===== src/rtl/pc_fetch.sv =====
// pc_fetch: fetch PC owner and single-outstanding instruction-memory handshake feeding ID
module pc_fetch #(
  parameter logic [31:0] RESET_PC = 32'h8000_0000,
  parameter logic [31:0] NOP_INST = 32'h0000_0013
) (
  input  logic        clk,
  input  logic        rst_n,
  input  logic [31:0] npc,
  input  logic        redirect,
  output logic [31:0] pc_now,
  output logic        imem_req,
  output logic [31:0] imem_addr,
  input  logic        imem_gnt,
  input  logic        imem_rvalid,
  input  logic [31:0] imem_rdata,
  output logic        if_valid,
  output logic [31:0] if_pc,
  output logic [31:0] if_inst,
  output logic        if_exc,
  input  logic        id_ready
);
  typedef enum logic [1:0] {IDLE, REQ, WAIT, HOLD} state_t;
  state_t state;
  logic   kill;
  assign imem_req  = (state == REQ) && (pc_now[1:0] == 2'b00);
  assign imem_addr = pc_now;
  assign if_valid  = (state == HOLD);
  assign if_pc     = pc_now;
  // fetch sequencing; kill marks the in-flight response as stale after a redirect
  always_ff @(posedge clk) begin
    if (!rst_n) begin
      state   <= IDLE;
      pc_now  <= RESET_PC;
      kill    <= 1'b0;
      if_inst <= '0;
      if_exc  <= 1'b0;
    end else begin
      case (state)
        IDLE: state <= REQ;
        REQ:
          if (redirect) begin
            pc_now <= npc;
            if (imem_req && imem_gnt) begin
              state <= WAIT;
              kill  <= 1'b1;
            end
          end else if (pc_now[1:0] != 2'b00) begin
            if_inst <= NOP_INST;
            if_exc  <= 1'b1;
            state   <= HOLD;
          end else if (imem_gnt) begin
            state <= WAIT;
            kill  <= 1'b0;
          end
        WAIT:
          if (imem_rvalid) begin
            if (kill || redirect) begin
              kill  <= 1'b0;
              state <= REQ;
              if (redirect) pc_now <= npc;
            end else begin
              if_inst <= imem_rdata;
              if_exc  <= 1'b0;
              state   <= HOLD;
            end
          end else if (redirect) begin
            pc_now <= npc;
            kill   <= 1'b1;
          end
        HOLD:
          if (redirect || id_ready) begin
            pc_now <= npc;
            state  <= REQ;
          end
        default: state <= IDLE;
      endcase
    end
  end
endmodule

===== config.mk =====
export PLATFORM = asap7
export DESIGN_NAME = pc_fetch
export DESIGN_NICKNAME = d
export VERILOG_FILES = /design/src/rtl/pc_fetch.sv
export SDC_FILE = /design/constraint.sdc
export NUM_CORES = 1
export LEC_CHECK = 0
export BUFFER_PORTS_ARGS = -buffer_cell BUFx4_ASAP7_75t_R
export CORE_ASPECT_RATIO = 0.9
export CORE_MARGIN = 2
export CORE_UTILIZATION = 50
export CORNER = BC
export CTS_CLUSTER_DIAMETER = 30
export CTS_CLUSTER_SIZE = 16
export DETAILED_ROUTE_END_ITERATION = 10
export GPL_ROUTABILITY_DRIVEN = 0
export PLACE_DENSITY = 0.87
export SYNTH_ARGS = -nofsm -noshare
export SYNTH_HDL_FRONTEND = slang
export SYNTH_SLANG_ARGS = --single-unit

===== constraint.sdc =====
# times in ps, capacitances in fF
create_clock -name clk -period 270 [get_ports clk]
set_input_delay 13.5 -clock clk [delete_from_list [all_inputs] [get_ports clk]]
set_output_delay 13.5 -clock clk [all_outputs]
set_load 2 [all_outputs]

==> flow_metrics.env, run 1 <==
export IMPL_io_pins=201
export IMPL_worstMarginPinSlew_ps=112
export IMPL_synth_seq_area_share=0.430
export IMPL_syn_num_nets=457
export IMPL_yosys_register_bits=68
export IMPL_cts_hold_fix_buffers=95
export IMPL_die_h_um=13.1
export IMPL_synth_warnings=1
export IMPL_dieArea_um2=185
export IMPL_pre_cts_ws_ps=58.9
export IMPL_cts_resized=0
export IMPL_syn_area_per_cell_um2=0.119
export IMPL_power_density_nw_per_um2=15100
export IMPL_routedWlPerCell_um=2.10
export IMPL_crit_required_ps=313
export IMPL_end_kind="flip-flop"
export IMPL_drtAntennaViolNets=0
export IMPL_num_nets_final=683
export IMPL_drc_errors=0
export IMPL_ir_drop_mv=5.51
export IMPL_ys_flop_type="DFFHQNx1"
export IMPL_setup_viol=0
export IMPL_diodes=0
export IMPL_ctsRootBufferMaster="BUFx2"
export IMPL_maxCapViolCount=0
export IMPL_dp_hpwl_um=1040
export IMPL_yosysTopAreaCellShare=0.430
export IMPL_drt_initial_drc_count=102
export IMPL_rsz0062_at_grt="false"
export IMPL_first_pass_iters=4
export IMPL_core_area_um2=89.5
export IMPL_finalWorstSetupSlack_ps=62.0
export IMPL_synth_commonest_cells="BUFx2, INVx1, DFFHQNx1"
export IMPL_synth_area_leaders="DFFHQNx1, BUFx2, OA211x2"
export IMPL_cts_tree="built"
export IMPL_maxSlewViolCount=0
export IMPL_cts_inserted_buffers=9
export IMPL_grt_max_degree=93
export IMPL_fillers=428
export IMPL_clkTransAtPathRegs_ps=25
export IMPL_worstPathArrival_ps=251
export IMPL_cts_htree_levels=3
export IMPL_outcome="finished, final reports clean"
export IMPL_total_power_mw=1.08
export IMPL_wl_um=1430
export IMPL_start_util=0.515
export IMPL_tns_ps=0
export IMPL_synth_most_common_cell="BUFx2"
export IMPL_port_buffers=200
export IMPL_crit_path_max_fanout=16
export IMPL_clk_path_buf_depth=2
export IMPL_track_usage=0.0931
export IMPL_timing_final_crit_period_ps=208
export IMPL_slew_headroom=0.651
export IMPL_synthArstFlopShare=0
export IMPL_die_x_um=14.1
export IMPL_finalCritPeriodShare=0.770
export IMPL_startpoint_type="flip-flop"
export IMPL_finalNonFillerCells=684
export IMPL_synthToLayoutAreaGrowth_pct=54.2
export IMPL_hold_path_class="input pin to flip-flop"
export IMPL_max_freq_ghz=4.81
export IMPL_placementRows=33
export IMPL_yosysTopAreaCell="DFFHQNx1"
export IMPL_grt_pass1_vias=4153
export IMPL_final_util=0.794
export IMPL_syn_area_um2=46.1
export IMPL_leakagePower_nw=47.1
export IMPL_finalClockSkew_ps=3.88
export IMPL_via_per_inst=6.07
export IMPL_drive_above_1_share=0.633
export IMPL_ys_types=23
export IMPL_overflow=0
export IMPL_place_inst=573
export IMPL_grt_pass1_wl_um=2160
export IMPL_cts_sinks=68
export IMPL_crit_type="flip-flop to flip-flop"
export IMPL_cts_setup_buffers=0
export IMPL_route_vias_total=4155
export IMPL_netlist_instances=387
export IMPL_hold_viol=0
export IMPL_clk_latency_ps=45
-- per-stage QoR --
step	hold WS (ps)	instance area, µm²
6_report	2.57	71.1
5_1_grt	0.159	71.1
3_5_place_dp	36.1	62.6
4_1_cts	1.11	71.1
2_1_floorplan	18.7	46.1
3_3_place_gp	35.8	62.4
-- kinds of logic (layout without fill, tap and decap cells) --
logic type	after synthesis	in the layout	synth area share
DFF	68	68	0.430
and+or+nand+nor	78	78	0.150
AOI/OAI and AO/OA	79	79	0.204
buffers and inverters	162	393	0.216
-- worst paths after layout --
kind | from | to | slack, ps | cells past startpoint
worst max-delay path | state[1] | if_pc[28] | 62 | 6
worst min-delay path | imem_rdata[0] | if_inst[0] | 3 | 4
worst max register to register | state[1] | if_pc[28] | 62 | 6
worst min register to register | if_inst[0] | if_inst[0] | 40 | 1
-- critical path, stage by stage, from the launching register on --
cell and delay [ps]:
DFFHQNx1 60, INVx4 11, AO21x1 19, AOI22x1 44, BUFx3 33, NAND2x1 7
OA211x2 26
-- sequential cells by signal (all words and copies together), names as in the netlist --
register / count
if_inst: 32
if_pc: 32
state: 2
if_exc: 1
kill: 1
-- report_power, final --
group | switching (mW) | total [mW] | internal [mW]
Clock | 0.139 | 0.256 | 0.117
Combinational | 0.156 | 0.376 | 0.220
Sequential | 0.0219 | 0.444 | 0.422
Total | 0.317 | 1.08 | 0.760
-- area by class of cell --
type / count / area, µm² / area share
clock inverter: 2 / 0.175 / 0.00246
multi-input combinational: 157 / 16.3 / 0.230
sequential: 68 / 19.8 / 0.279
clock buffer: 14 / 1.39 / 0.0195
tap: 66 / 1.92 / 0.0271
timing repair buffer: 302 / 28.1 / 0.396
inverter: 75 / 3.32 / 0.0468
-- placed cells by master (no fill, tap or decap), types with 2 or more instances in the layout --
cell type,Yosys,final
INVx1,74,74
NOR2x1,4,4
AOI221x1,4,4
OA211x2,31,31
AND2x2,33,33
OR2x2,2,2
AO32x1,30,30
BUFx2,80,106
BUFx12,0,2
NAND2x1,32,32
OA21x2,4,4
OR3x1,4,4
BUFx3,4,5
AO21x1,6,6
DFFHQNx1,68,68
BUFx4,0,200
-- layer usage --
layer / wire [µm] / GRT usage / vias up
M6: 0 / 0.000333 / 2
M2: 451 / 0.162 / 2082
M3: 685 / 0.198 / 301
M4: 158 / 0.0443 / 127
M1: - / - / 1641
M7: 3 / 0.00222 / -
M5: 133 / 0.0487 / 2
Note: power is estimated with default switching activity, not from simulation.
==> run 2, diff against run 1 <==
- CORE_UTILIZATION: 50 -> 42
- PLACE_DENSITY: 0.87 -> 0.78
- clock period: 270 -> 190 ps (I/O delays scaled with it)
==> flow_metrics.env, run 2 (synthesis gave the netlist of run 1 again) <==
export IMPL_maxCapViolCount=0
export IMPL_cts_setup_buffers=0
export IMPL_final_common_cell="BUFx4"
export IMPL_first_pass_iters=4
export IMPL_core_area_um2=107
export IMPL_finalClockSkew_ps=2.38
export IMPL_dp_hpwl_um=1060
export IMPL_drt_initial_drc_count=65
export IMPL_whs_ps=1.91
export IMPL_track_usage=0.0794
export IMPL_diodes=0
export IMPL_num_nets_final=716
export IMPL_pre_cts_ws_ps=19.3
export IMPL_crit_required_ps=227
export IMPL_wl_um=1420
export IMPL_drtAntennaViolNets=0
export IMPL_dieArea_um2=210
export IMPL_cts_sinks=68
export IMPL_synthToLayoutAreaGrowth_pct=60.5
export IMPL_final_cell_mix="BUFx4, BUFx2, INVx1, DFFHQNx1, AND2x2"
export IMPL_cts_htree_levels=3
export IMPL_io_pins=201
export IMPL_worstPathArrival_ps=208
export IMPL_worstMarginPinSlew_ps=62.2
export IMPL_leakagePower_nw=48.9
export IMPL_via_per_inst=5.79
export IMPL_setup_viol=0
export IMPL_crit_path_max_fanout=18
export IMPL_crit_type="flip-flop to flip-flop"
export IMPL_tns_ps=0
export IMPL_end_kind="flip-flop"
export IMPL_clk_path_buf_depth=2
export IMPL_startpoint_type="flip-flop"
export IMPL_cts_resized=0
export IMPL_hold_viol=0
export IMPL_outcome="finished, final reports clean"
export IMPL_grt_pass1_vias=4186
export IMPL_overflow=0
export IMPL_cts_inserted_buffers=9
export IMPL_drive_above_1_share=0.651
export IMPL_cts_hold_fix_buffers=110
export IMPL_grt_max_degree=41
export IMPL_die_h_um=13.9
export IMPL_clkTransAtPathRegs_ps=15
export IMPL_port_buffers=200
export IMPL_slew_headroom=0.806
export IMPL_maxSlewViolCount=0
export IMPL_whs_path_depth=3
export IMPL_die_x_um=15.0
export IMPL_power_density_nw_per_um2=21500
export IMPL_ir_drop_mv=9.62
export IMPL_timing_final_crit_period_ps=171
export IMPL_cts_tree="built"
export IMPL_ctsRootBufferMaster="BUFx4"
export IMPL_finalCritPeriodShare=0.899
export IMPL_drc_errors=0
export IMPL_finalWorstSetupSlack_ps=19.1
export IMPL_route_vias_total=4178
export IMPL_reg2reg_depth=5
export IMPL_hold_path_class="input pin to flip-flop"
export IMPL_routedWlPerCell_um=1.96
export IMPL_clk_latency_ps=45
export IMPL_max_freq_ghz=5.85
export IMPL_placementRows=36
export IMPL_start_util=0.433
export IMPL_grt_pass1_wl_um=2170
export IMPL_rsz0062_at_grt="false"
-- run 2: changes by cell type in the layout (fill, tap and decap cells not counted) --
cell    previous run  this run
BUFx2            106       127
BUFx4f             1         2
INVx5              1         0
BUFx3              5         6
BUFx4            200       209
BUFx6f             1         4
BUFx10             1         0
INVx3              1         0
-- run 2: final cells by class --
| class | count | area (µm²) |
|---|---|---|
| clock buffers | 15 | 1.76 |
| fillers | 508 | 32.6 |
| inverters | 75 | 3.32 |
| multi-input cells | 157 | 16.3 |
| flip-flops and latches | 68 | 19.8 |
| well taps | 72 | 2.10 |
| repair buffers | 335 | 30.6 |
-- run 2: final timing paths --
path | start | to | slack [ps]
worst min-delay path | npc[22] | if_pc[22] | 2
worst max-delay path | state[0] | if_pc[31] | 19
worst max register to register | state[0] | if_pc[31] | 19
worst min register to register | if_inst[4] | if_inst[4] | 40
-- run 2: report_power, final --
group	total (mW)	switching, mW	internal (mW)
registers	0.633	0.0301	0.603
clock network	0.406	0.184	0.222
logic	0.549	0.226	0.323
total	1.59	0.440	1.15
-- run 2: metal layers --
metal,global-route usage,share of wire,wire length [µm]
M2,0.143,0.34,477
M5,0.0379,0.080,113
M7,0,0,0
M4,0.0474,0.12,169
M3,0.160,0.46,656
M6,0,0,0
-- run 2: through the flow --
step                 util  area (µm²)  instances  power (mW)
floorplan               -        46.1        387       0.954
global placement    0.592        63.1        582        1.14
detailed placement  0.592        63.1        582        1.15
CTS                 0.684        72.9        707        1.59
global route        0.694        74.0        722        1.64
finish              0.694        74.0        722        1.59
-- run 2: critical path, cell delays in order (launching register included) --
cell and delay [ps]:
DFFHQNx1 51, INVx1 21, AOI22x1 22, BUFx3 30, OR2x2 21, AO21x1 13
==> run 3, diff against run 2 <==
- CAP_MARGIN: default -> 20
- CTS_BUF_LIST: default -> BUFx16f_ASAP7_75t_R
==> flow_metrics.env, run 3 (synthesis gave the netlist of run 1 again) <==
export IMPL_slowest_stage="DFFHQNx1"
export IMPL_crit_type="flip-flop to flip-flop"
export IMPL_fin_area_um2=70.8
export IMPL_cp_cell_sequence="INVx4 > AND2x4 > AND4x2 > AOI21x1 > BUFx6f > AO32x1"
export IMPL_tns_ps=0
export IMPL_r2r_end="if_inst[11]"
export IMPL_clk_path_buf_depth=2
export IMPL_placed_area_um2=63.1
export IMPL_setup_viol=0
export IMPL_routedWlPerCell_um=2.03
export IMPL_port_buffers=200
export IMPL_finalClockSkew_ps=3.08
export IMPL_rsz0062_at_grt="false"
export IMPL_end_kind="flip-flop"
export IMPL_crit_required_ps=220
export IMPL_timing_final_crit_period_ps=178
export IMPL_core_area_um2=107
export IMPL_die_h_um=13.9
export IMPL_start_util=0.433
export IMPL_final_util=0.665
export IMPL_diodes=0
export IMPL_wl_um=1340
export IMPL_track_usage=0.0750
export IMPL_overflow=0
export IMPL_final_common_cell="BUFx4"
export IMPL_crit_buf_inv=2
export IMPL_slowest_delay_ps=44
export IMPL_cts_sinks=68
export IMPL_drive_above_1_share=0.610
export IMPL_worstPathArrival_ps=208
export IMPL_cp_startpoint="state[1]"
export IMPL_power_density_nw_per_um2=25900
export IMPL_dp_hpwl_um=1060
export IMPL_drt_initial_drc_count=61
export IMPL_first_pass_iters=3
export IMPL_maxSlewViolCount=0
export IMPL_ir_drop_mv=14.1
export IMPL_hold_viol=0
export IMPL_final_cell_mix="BUFx4, INVx1, DFFHQNx1, BUFx2, AND2x2"
export IMPL_worstMarginPinSlew_ps=63.8
export IMPL_grt_pass1_wl_um=2050
export IMPL_io_pins=201
export IMPL_ctsRootBufferMaster="BUFx16f"
export IMPL_path_depth=6
export IMPL_reg2reg_depth=6
export IMPL_critPathCapture="if_inst[11]"
export IMPL_cts_inserted_buffers=9
export IMPL_num_nets_final=653
export IMPL_max_freq_ghz=5.63
export IMPL_via_per_inst=5.97
export IMPL_clkTransAtPathRegs_ps=8
export IMPL_die_x_um=15.0
export IMPL_finalCritPeriodShare=0.934
export IMPL_crit_path_max_fanout=27
export IMPL_maxCapViolCount=0
export IMPL_dieArea_um2=210
export IMPL_drt_m2_wl_um=466
export IMPL_cts_htree_levels=3
export IMPL_hold_path_class="input pin to flip-flop"
export IMPL_worst_r2r_startpoint="state[1]"
export IMPL_crit_family="simple AND/OR/NAND/NOR gates"
export IMPL_outcome="finished, final reports clean"
export IMPL_drtAntennaViolNets=0
export IMPL_grt_pass1_vias=3885
export IMPL_slew_headroom=0.801
export IMPL_leakagePower_nw=47.9
export IMPL_clk_latency_ps=36
export IMPL_cts_tree="built"
export IMPL_drc_errors=0
export IMPL_synthToLayoutAreaGrowth_pct=53.6
export IMPL_placementRows=36
export IMPL_grt_max_degree=41
export IMPL_m4_length_um=166
export IMPL_route_vias_total=3936
export IMPL_startpoint_type="flip-flop"
export IMPL_route_m3_wl_um=600
export IMPL_reg2reg_slack_ps=12
[run 3: cell count changes in the layout (fill, tap and decap cells not counted), sizes merged]
| cell | previous run | this run |
|---|---|---|
| INV | 75 | 81 |
| BUF | 350 | 281 |
[run 3: worst min-delay path by stage]
stage	from	end	slack, ps	cells after the start
after detailed placement	imem_rdata[24]	if_inst[24]	32	2
after global placement	imem_rdata[31]	if_inst[31]	32	2
after CTS	npc[22]	if_pc[22]	0.1	2
after global routing	imem_rvalid	state[0]	2	3
after floorplan	imem_rdata[10]	if_inst[10]	15	1
final	imem_rvalid	state[0]	3	3
[run 3: repair_timing]
item                                   4_1_cts  5_1_grt
resized for setup                            0        0
endpoints found under the hold margin       57        5
setup buffers                                0        0
hold buffers                                57        5
[run 3: cell type report]
class | instances | area [µm²]
fillers | 506 | 35.7
repair buffers | 272 | 26.0
flip-flops and latches | 68 | 19.8
multi-input cells | 157 | 16.3
inverters | 75 | 3.32
clock buffers | 9 | 2.89
well taps | 72 | 2.10
clock inverters | 6 | 0.321
[run 3: power breakdown]
| part | internal [mW] | leakage, nW | switching, mW | total, mW |
|---|---|---|---|---|
| logic | 0.301 | 33.7 | 0.218 | 0.519 |
| registers | 0.610 | 11.1 | 0.0299 | 0.640 |
| clock network | 0.437 | 3.10 | 0.236 | 0.674 |
| total | 1.35 | 47.9 | 0.484 | 1.83 |
[run 3: layer usage]
layer  share of wire  global-route usage
M2              0.35               0.143
M3              0.45               0.144
M4              0.12              0.0463
M5             0.080              0.0358
M6                 0                   0
M7                 0                   0
[run 3: tightest hold or removal path, delay by kind of cell]
kind / cells / cell delay (ps)
compound gates: 1 / 13
buf+inv: 2 / 26
[run 3: stage by stage]
stage	hold WS [ps]	total power [mW]	std cells	setup slack [ps]
6_report	2.77	1.83	659	12.5
4_1_cts	0.133	1.85	654	18.9
2_1_floorplan	14.7	0.954	387	6.79
3_3_place_gp	31.8	1.14	582	22.0
5_1_grt	2.47	1.88	659	12.3
3_5_place_dp	31.9	1.15	582	19.3
